**config.mk**
```make
export PLATFORM = ihp-sg13g2
export DESIGN_NAME = channel_arbiter
export DESIGN_NICKNAME = d
export VERILOG_FILES = /design/src/rtl/channel_arbiter.sv
export SDC_FILE = /design/constraint.sdc
export NUM_CORES = 1
export LEC_CHECK = 0
export BUFFER_PORTS_ARGS = -buffer_cell sg13g2_buf_2
export CORE_UTILIZATION = 53
export CTS_CLUSTER_SIZE = 7
export DETAILED_ROUTE_END_ITERATION = 10
export MAX_ROUTING_LAYER = Metal4
export PLACE_DENSITY = 0.81
export REMOVE_ABC_BUFFERS = 1
export SKIP_LAST_GASP = 1
export SLEW_MARGIN = 15
export SYNTH_ARGS = -nofsm -noshare
export SYNTH_HDL_FRONTEND = slang
export SYNTH_SLANG_ARGS = --single-unit
```
**constraint.sdc**
```tcl
create_clock -name clk -period 1.4 [get_ports clk]
set_input_delay 0.21 -clock clk [delete_from_list [all_inputs] [get_ports clk]]
set_output_delay 0.21 -clock clk [all_outputs]
set_load 0.02 [all_outputs]
```
**src/rtl/channel_arbiter.sv**
```systemverilog
// Packet-level round-robin arbiter: grants one byte-stream requester per YAPP
// packet and forwards header, payload and parity onto a single channel.
module channel_arbiter #(
  parameter int NUM_REQ = 3,
  parameter int IDX_W   = (NUM_REQ > 1) ? $clog2(NUM_REQ) : 1
) (
  input  logic                 clk,
  input  logic                 rst_n,
  input  logic [NUM_REQ-1:0]   req_vld_i,
  input  logic [8*NUM_REQ-1:0] req_data_i,
  output logic [NUM_REQ-1:0]   req_ack_o,
  input  logic                 suspend_i,
  output logic                 data_vld_o,
  output logic [7:0]           data_o,
  output logic [IDX_W-1:0]     grant_idx_o,
  output logic                 busy_o,
  output logic                 pkt_done_o
);

  typedef enum logic {ST_IDLE, ST_XFER} state_e;

  state_e           state_q, state_d;
  logic [IDX_W-1:0] grant_q, grant_d;
  logic [IDX_W-1:0] last_grant_q, last_grant_d;
  logic [6:0]       remaining_q, remaining_d;
  logic             first_byte_q, first_byte_d;
  logic [7:0]       data_q, data_d;
  logic             data_vld_q, data_vld_d;
  logic             pkt_done_q, pkt_done_d;

  logic [7:0]       req_bytes [NUM_REQ];
  logic [7:0]       owner_byte;
  logic             owner_vld;
  logic             pick_found;
  logic [IDX_W-1:0] pick_idx;
  logic [IDX_W-1:0] cand_idx;
  int               cand_int;

  for (genvar g = 0; g < NUM_REQ; g++) begin : g_unpack
    assign req_bytes[g] = req_data_i[8*g +: 8];
  end

  assign owner_byte = req_bytes[grant_q];
  assign owner_vld  = req_vld_i[grant_q];

  // Search upward from the requester after the last owner, wrapping around.
  always_comb begin
    pick_found = 1'b0;
    pick_idx   = '0;
    cand_int   = 0;
    cand_idx   = '0;
    for (int off = 1; off <= NUM_REQ; off++) begin
      cand_int = int'(last_grant_q) + off;
      if (cand_int >= NUM_REQ) cand_int = cand_int - NUM_REQ;
      cand_idx = IDX_W'(cand_int);
      if (!pick_found && req_vld_i[cand_idx]) begin
        pick_found = 1'b1;
        pick_idx   = cand_idx;
      end
    end
  end

  // NOTE: every signal driven here gets a default first, so no path can
  // leave one unassigned and infer a latch.
  always_comb begin
    state_d      = state_q;
    grant_d      = grant_q;
    last_grant_d = last_grant_q;
    remaining_d  = remaining_q;
    first_byte_d = first_byte_q;
    data_d       = data_q;
    data_vld_d   = 1'b0;
    pkt_done_d   = 1'b0;
    req_ack_o    = '0;
    unique case (state_q)
      ST_IDLE: begin
        if (!suspend_i && pick_found) begin
          state_d      = ST_XFER;
          grant_d      = pick_idx;
          first_byte_d = 1'b1;
        end
      end
      ST_XFER: begin
        if (owner_vld && !suspend_i) begin
          req_ack_o[grant_q] = 1'b1;
          data_d             = owner_byte;
          data_vld_d         = 1'b1;
          if (first_byte_q) begin
            // Header: payload length plus the trailing parity byte.
            remaining_d  = {1'b0, owner_byte[7:2]} + 7'd1;
            first_byte_d = 1'b0;
          end else begin
            remaining_d = remaining_q - 7'd1;
            if (remaining_q == 7'd1) begin
              state_d      = ST_IDLE;
              last_grant_d = grant_q;
              pkt_done_d   = 1'b1;
            end
          end
        end
      end
      default: state_d = ST_IDLE;
    endcase
  end

  // NOTE: state registers use non-blocking assignments so every flop samples
  // the pre-edge values regardless of process ordering.
  always_ff @(posedge clk or negedge rst_n) begin
    if (!rst_n) begin
      state_q      <= ST_IDLE;
      grant_q      <= '0;
      last_grant_q <= IDX_W'(NUM_REQ - 1);
      remaining_q  <= '0;
      first_byte_q <= 1'b0;
      data_q       <= 8'h00;
      data_vld_q   <= 1'b0;
      pkt_done_q   <= 1'b0;
    end else begin
      state_q      <= state_d;
      grant_q      <= grant_d;
      last_grant_q <= last_grant_d;
      remaining_q  <= remaining_d;
      first_byte_q <= first_byte_d;
      data_q       <= data_d;
      data_vld_q   <= data_vld_d;
      pkt_done_q   <= pkt_done_d;
    end
  end

  assign data_vld_o  = data_vld_q;
  assign data_o      = data_q;
  assign grant_idx_o = grant_q;
  assign busy_o      = (state_q == ST_XFER);
  assign pkt_done_o  = pkt_done_q;

endmodule

```
==> results.yml, run 1 <==
setup_path:
  cp.arrival_ns: 1.33
  crit_path_end_kind: "flop"
  path_buf_inv: 2
  cpLargestDelayFamily: "simple AND/OR/NAND/NOR gates"
  cp-start-kind: "flop"
  slowest_stage: "dfrbpq_1"
  crit_start: "busy_o$_DFF_PN0_"
  r2r-start: "busy_o$_DFF_PN0_"
  cp_data_required_time_ns: 1.47
  max_stage_delay_ns: 0.22
  worstSetupPathType: "flop to flop"
  crit_fanout: 7
  path_cells: "nor2b_2 > nand3_1 > and2_1 > buf_1 > buf_1 > o21ai_1 > o21ai_1"
drt:
  drt_pass1_iterations: 4
  wl_per_cell_um: 24.8
  highest_layer: "Metal4"
  drtAntennaViolNets: 0
  drc: 0
  wl_metal3_mm: 2.58
  wirelength_mm: 5.56
  routed-wl-metal4_um: 254
  num_vias: 1404
  viasPerCell: 6.27
  wl_metal2_mm: 2.72
  drt_iter0_markers: 60
yosys:
  synth_xor_area_share_pct: 0.541
  synth.area.mux_share_pct: 9.53
  synth_compound_area_share_pct: 14.9
  yosys.area_share.simple_pct: 24.7
  synthDominantCellAreaShare_pct: 42.0
  post_synth_num_cell_types: 33
  seq_area_frac_synth_pct: 42.0
  syn_area_per_cell_um2: 16.5
  ys_warn_count: 1
  synth_area_mm2: 0.00268
  synth.largest_area_cell: "dfrbpq_1"
  syn-instance-count: 163
  ys_top_cells_by_area: "dfrbpq_1 42%, mux2_2 8.2%, a21oi_1 5.4%"
  synth_comb_area_leader: "simple AND/OR/NAND/NOR gates"
  ys_ff_latch: 23
cts:
  cts_resized: 0
  clk_pin_slew_ns: 0.04
  cts_tree: "built"
  clock_sinks: 23
  root_buffer: "buf_4"
  cts_setup_buffers: 0
  cts_buffers: 5
  htree_levels: 2
  hold_buffers: 0
  clk_latency_ns: 0.19
  cts_max_path_buffers: 2
placed_design:
  dp_slack_ns: 0.0772
  place_hpwl_mm: 4.52
  gp_congestion: 0.771
  port_buffers: 45
finish:
  num_antenna_cells: 0
  area_growth_pct: 17.3
  fillers: 251
  drive_gt1_share_pct: 32.1
  register_area_mm2: 0.00113
  nets: 255
  layout_commonest_cell: "buf_2"
  final_util_pct: 65.6
  multi_input_area_mm2: 0.00134
  mostFrequentLayoutCells: "48 x buf_2, 22 x dfrbpq_1, 20 x nor2_1"
grt:
  grt.overflow.total: 0
  grt.total_usage_pct: 10.2
  grt_pass1_vias: 1485
  antenna_found_initial: 0
  grt_start_max_net_pins: 9
  grt_pass1_wl_mm: 8.91
timing:
  setup_slack_ns: 0.138
  finalMaxSlewViolations: 0
  slew_headroom_pct: 88.2
  setup_viol: 0
  min_period_ns: 1.26
  fmax_ghz: 0.792
  rsz0062_at_grt: "false"
  fanout_violations: 0
  final_hold_viol_count: 0
  hold_ws_ns: 0.253
  fin_skew_ns: 0.00250
  worst_slew_pin_slew_ns: 0.297
  min_period_over_period_pct: 90.1
  tns_ns: 0
pwr:
  p_per_area_mw_per_mm2: 587
  power.leakage_nw: 120
  ir_worst_vdd_uv: 4070
die:
  row_count: 18
  io_pins: 46
  fp.dieArea_mm2: 0.0113
  tapCellCount: 0
  die_width_um: 106
  core_mm2: 0.00480
  start_util_pct: 55.9
  die_h_um: 106
outcome:
  outcome: "completed"
hold_path:
  worst_hold_path_type: "primary input to async pin"
run:
  maxCapViolCount: 0
==> stage by stage <==
stage | instances | power (mW) | area [um2]
floorplan | 155 | 1.39 | 2500
global placement | 218 | 1.56 | 3060
detailed placement | 218 | 1.58 | 3060
CTS | 224 | 1.85 | 3140
global route | 224 | 1.94 | 3150
finish | 224 | 1.85 | 3150
==> state kept, by name (all words and copies together), names as in the netlist <==
name          count
data_o            8
remaining_q       7
grant_idx_o       2
last_grant_q      2
busy_o            1
data_vld_o        1
first_byte_q      1
pkt_done_o        1
==> where the power goes <==
| group | switching (mW) | internal [mW] |
|---|---|---|
| registers | 0.0746 | 1.05 |
| logic | 0.244 | 0.213 |
| clock network | 0.137 | 0.134 |
| total | 0.456 | 1.39 |
==> per-layer routing <==
metal   vias up  GRT usage [%]
Metal1      730              -
Metal5        -              -
Metal2      628           17.7
Metal4        0          0.658
Metal3       46           11.7
==> synthesized netlist by cell type (all sizes together) <==
cell	n
mux2	13
inv	7
a221oi	3
nand2	7
nor2b	7
dfrbpq	23
a22oi	8
and4	2
nand2b	4
nand4	5
nor4	5
or2	2
a21o	2
o21ai	11
xor2	1
or4	1
nand3	7
a21oi	16
or3	2
nor2	20
nor3	4
and2	3
buf	8
nand3b	2
==> cell type report <==
cell class | count | share of cell area, %
multi-input cells | 125 | 42.5
flip-flops and latches | 23 | 35.9
repair buffers | 63 | 17.8
clock buffers | 5 | 2.31
inverters | 7 | 1.38
clock inverters | 1 | 0.173
==> final timing paths <==
kind / depth (start not counted) / to / slack (ns)
worst max-delay path: 7 / remaining_q[1]$_DFFE_PN0P_ / 0.14
worst max register to register: 7 / remaining_q[1]$_DFFE_PN0P_ / 0.14
min in group clk: 3 / data_o[0]$_DFFE_PN0P_ / 0.25
worst min register to register: 2 / data_o[7]$_DFFE_PN0P_ / 0.31
max in group asynchronous: 2 / remaining_q[0]$_DFFE_PN0P_ / 0.86
worst min-delay path: 1 / data_o[5]$_DFFE_PN0P_ / 0.25
==> cell families after synthesis <==
logic type	after synthesis
buf+inv	15
compound gates	40
xor+xnor	1
flops	23
mux	13
simple gates	71
No activity file was read; power rests on OpenSTA's default activity.
==> run 2, diff against run 1 <==
CTS_CLUSTER_SIZE = 8   (was 7)
GPL_TIMING_DRIVEN = 0   (was not set)
==> run 2 against run 1 <==
Net effect:
- first-iteration DRC count grew to 2.9 times the previous value
- total power is 5.2% higher
- via count rose by 21%
- largest power group unchanged
==> results.yml, run 2 (synthesis gave the netlist of run 1 again) <==
outcome:
  outcome: "completed"
finish:
  final_util_pct: 71.0
  fillers: 208
  nets: 277
  num_antenna_cells: 0
  layout_commonest_cell: "buf_2"
  largest_reg_flops: 8
  mostFrequentLayoutCells: "51 x buf_2, 28 x buf_1, 22 x dfrbpq_1"
  area_growth_pct: 27.0
  fin_area_mm2: 0.00341
  drive_gt1_share_pct: 34.1
setup_path:
  crit_start: "grant_idx_o[0]$_DFFE_PN0P_"
  path_cells: "buf_1 > buf_2 > mux2_2 > a22oi_1 > nor4_2 > and4_1 > or4_1"
  cpLargestDelayFamily: "simple AND/OR/NAND/NOR gates"
  crit_fanout: 7
  setup.worst_path.end: "remaining_q[4]$_DFFE_PN0P_"
  path_buf_inv: 2
  cp.depth: 7
  rr_worst_depth: 7
  cp-start-kind: "flop"
  reg2reg_to: "remaining_q[4]$_DFFE_PN0P_"
  cp.arrival_ns: 1.45
  r2r_setup_slack_ns: 0.03
  cp_data_required_time_ns: 1.47
  slowest_stage: "dfrbpq_2"
  max_stage_delay_ns: 0.22
  worstSetupPathType: "flop to flop"
  crit_path_end_kind: "flop"
  r2r-start: "grant_idx_o[0]$_DFFE_PN0P_"
die:
  start_util_pct: 55.9
  fp.dieArea_mm2: 0.0113
  core_mm2: 0.00480
  die_h_um: 106
  io_pins: 46
  die_width_um: 106
  row_count: 18
  tapCellCount: 0
placed_design:
  place_hpwl_mm: 4.95
  port_buffers: 45
  gp_congestion: 0.786
  placed_area_mm2: 0.00302
run:
  maxCapViolCount: 0
grt:
  grt_pass1_vias: 1586
  grt_start_max_net_pins: 9
  grt.overflow.total: 0
  grt.total_usage_pct: 12.3
  grt_pass1_wl_mm: 10.5
  antenna_found_initial: 0
timing:
  fmax_ghz: 0.728
  fanout_violations: 0
  worst_slew_pin_slew_ns: 0.303
  min_period_over_period_pct: 98.1
  setup_viol: 0
  min_period_ns: 1.37
  fin_skew_ns: 0.00685
  hold_ws_ns: 0.244
  final_hold_viol_count: 0
  slew_headroom_pct: 87.9
  finalMaxSlewViolations: 0
pwr:
  ir_worst_vdd_uv: 3930
  power.leakage_nw: 115
  p_per_area_mw_per_mm2: 571
cts:
  cts_max_path_buffers: 2
  clk_pin_slew_ns: 0.05
  htree_levels: 2
  root_buffer: "buf_4"
  cts_tree: "built"
  cts_buffers: 5
  clk_latency_ns: 0.20
  clock_sinks: 23
hold_path:
  worst_hold_path_type: "primary input to flop"
drt:
  num_vias: 1694
  drc: 0
  drtAntennaViolNets: 0
  wirelength_mm: 6.96
  wl_per_cell_um: 28.3
  drt_iter0_markers: 172
  drt_pass1_iterations: 4
  viasPerCell: 6.89
## run 2: worst min-delay path by stage
stage / from / endpoint / slack [ns] / cells past startpoint
2_1_floorplan: rst_n / busy_o$_DFF_PN0_ / 0.31 / 0
3_3_place_gp: data_o[7]$_DFFE_PN0P_ / data_o[7]$_DFFE_PN0P_ / 0.29 / 2
3_5_place_dp: data_o[3]$_DFFE_PN0P_ / data_o[3]$_DFFE_PN0P_ / 0.29 / 2
4_1_cts: req_data_i[17] / data_o[1]$_DFFE_PN0P_ / 0.24 / 3
5_1_grt: req_data_i[17] / data_o[1]$_DFFE_PN0P_ / 0.25 / 3
6_report: req_data_i[17] / data_o[1]$_DFFE_PN0P_ / 0.24 / 3
## run 2: per-stage QoR
step | cells | worst slack [ns] | setup TNS [ns] | total power [mW]
finish | 246 | 0.0270 | 0 | 1.95
CTS | 236 | -0.00452 | -0.00452 | 1.91
detailed placement | 215 | -0.688 | -8.97 | 1.58
global route | 246 | -0.0184 | -0.0321 | 2.03
floorplan | 155 | -0.116 | -0.217 | 1.39
global placement | 200 | -0.315 | -1.24 | 1.54
## run 2: repair_timing
item | 4_1_cts | 5_1_grt
setup buffers | 16 | 13
cloned | 0 | 0
hold buffers | 0 | 0
pin swaps | 4 | 9
resized for setup | 21 | 7
setup endpoints to repair | 22 | 17
## run 2: worst reg2reg max path, stage by stage, from the launching register on
cell	delay, ns
dfrbpq_2	0.22
buf_1	0.08
buf_2	0.14
mux2_2	0.21
a22oi_1	0.22
nor4_2	0.12
and4_1	0.12
or4_1	0.15
## run 2: final cells by class
type	count	area (um2)	share of cell area, %
flip-flops and latches	23	1130	33.1
inverters	7	45.4	1.33
clock inverters	1	5.44	0.160
multi-input cells	125	1350	39.5
clock buffers	5	72.6	2.13
repair buffers	85	811	23.8
## run 2: power by group
part,internal (mW),switching [mW]
logic,0.255,0.282
clock network,0.134,0.148
registers,1.05,0.0800
total,1.44,0.510
## run 2: per-layer routing
metal	global-route usage [%]	up-vias	routed length, um
Metal3	12.4	133	2790
Metal2	22.7	786	3400
Metal5	-	-	0
Metal1	-	775	-
Metal4	1.80	0	761
==> run 3, diff against run 2 <==
CTS_BUF_LIST = sg13g2_buf_16   (was not set)
==> run 3 against run 2 <==
Net effect:
- sequential share of layout area shrank 1.6 points
- total power rose by 24%
- clock skew is 0.0055 ns lower
- clock power rose to 2.6 times the previous value
==> results.yml, run 3 (synthesis gave the netlist of run 1 again) <==
drt:
  wirelength_mm: 7.01
  wl_per_cell_um: 28.4
  viasPerCell: 6.81
  drt_iter0_markers: 189
  drc: 0
  drt_pass1_iterations: 4
  drtAntennaViolNets: 0
  num_vias: 1681
timing:
  slew_headroom_pct: 88.5
  fmax_ghz: 0.733
  tns_ns: 0
  worst_slew_pin_slew_ns: 0.288
  fin_skew_ns: 0.00138
  min_period_ns: 1.36
  final_hold_viol_count: 0
  min_period_over_period_pct: 97.5
  finalMaxSlewViolations: 0
  setup_slack_ns: 0.0352
  setup_viol: 0
  fanout_violations: 0
cts:
  cts_buffers: 5
  cts_tree: "built"
  htree_levels: 2
  cts_max_path_buffers: 2
  clk_pin_slew_ns: 0.02
  root_buffer: "buf_16"
  clk_latency_ns: 0.13
  clock_sinks: 23
  hold_buffers: 0
grt:
  grt_pass1_vias: 1596
  antenna_found_initial: 0
  grt_pass1_wl_mm: 10.5
  grt.overflow.total: 0
  grt.total_usage_pct: 12.2
  grt_start_max_net_pins: 9
placed_design:
  gp_congestion: 0.786
  port_buffers: 45
  dp_slack_ns: -0.688
  dp_cells: 215
  place_hpwl_mm: 4.95
outcome:
  outcome: "completed"
setup_path:
  r2r-start: "grant_idx_o[0]$_DFFE_PN0P_"
  cp-start-kind: "flop"
  crit_fanout: 5
  cp_data_required_time_ns: 1.41
  cp.arrival_ns: 1.38
  worstSetupPathType: "flop to flop"
  crit_path_end_kind: "flop"
  crit_start: "grant_idx_o[0]$_DFFE_PN0P_"
finish:
  finalNonFillerCells: 247
  mostFrequentLayoutCells: "51 x buf_2, 29 x buf_1, 22 x dfrbpq_1"
  num_antenna_cells: 0
  final_util_pct: 74.6
  nets: 278
  largest_reg_flops: 8
  layout_commonest_cell: "buf_2"
  drive_gt1_share_pct: 34.0
  area_growth_pct: 33.4
die:
  core_mm2: 0.00480
  row_count: 18
  io_pins: 46
  fp.dieArea_mm2: 0.0113
  die_width_um: 106
  tapCellCount: 0
  start_util_pct: 55.9
  die_h_um: 106
hold_path:
  worst_hold_path_type: "flop to flop"
  hp-start: "data_o[3]$_DFFE_PN0P_"
pwr:
  power.leakage_nw: 112
  power.total_mw: 2.41
  ir_worst_vdd_uv: 4530
  p_per_area_mw_per_mm2: 672
run:
  maxCapViolCount: 0
## run 3: cell count changes in the layout (fill, tap and decap cells not counted)
cell,previous run,this run
buf_1,28,29
buf_4,7,1
buf_8,3,4
buf_16,1,6
## run 3: worst paths after layout
path,end,slack [ns],cells past startpoint
hold / removal,data_o[3]$_DFFE_PN0P_,0.30,2
setup / recovery,last_grant_q[0]$_DFFE_PN0P_,0.04,9
max in group asynchronous,data_o[2]$_DFFE_PN0P_,0.64,3
min in group asynchronous,remaining_q[2]$_DFFE_PN0P_,0.44,2
setup reg to reg,last_grant_q[0]$_DFFE_PN0P_,0.04,9
hold reg to reg,data_o[3]$_DFFE_PN0P_,0.30,2
## run 3: repair_timing
item	CTS	global route
hold endpoints to repair	0	0
endpoints found under the setup margin	22	17
setup buffers	19	12
pin swaps	6	11
resized for setup	21	9
## run 3: power by group
part	internal, mW	switching, mW	total [mW]
Sequential	1.05	0.0812	1.13
Combinational	0.258	0.287	0.545
Clock	0.522	0.207	0.729
Total	1.83	0.576	2.41
## run 3: critical path, stage by stage (launching register included)
cell      delay (ns)
dfrbpq_2        0.20
buf_16          0.08
nor2b_1         0.13
nand3_1         0.15
and2_2          0.13
buf_8           0.08
inv_4           0.03
buf_8           0.06
and4_2          0.19
mux2_2          0.19
## run 3: layout make-up
type	count	area, um2
clock buffers	5	227
clock inverters	1	5.44
fillers	189	1220
inverters	7	45.4
multi-input cells	125	1350
flip-flops and latches	23	1130
repair buffers	86	827
## run 3: layer usage
| layer | part of all wire (%) | global-route usage (%) | wire length [um] | up-vias |
|---|---|---|---|---|
| Metal1 | - | - | - | 776 |
| Metal2 | 50 | 22.1 | 3530 | 791 |
| Metal3 | 42 | 12.7 | 2920 | 114 |
| Metal4 | 8.0 | 1.49 | 562 | 0 |
| Metal5 | 0 | - | 0 | - |
## run 3: stage by stage
step / hold WS [ns] / cell area (um2)
after detailed placement: 0.294 / 3020
after CTS: 0.303 / 3500
after global routing: 0.317 / 3580
final: 0.304 / 3580
after floorplan: 0.307 / 2500
after global placement: 0.293 / 2910
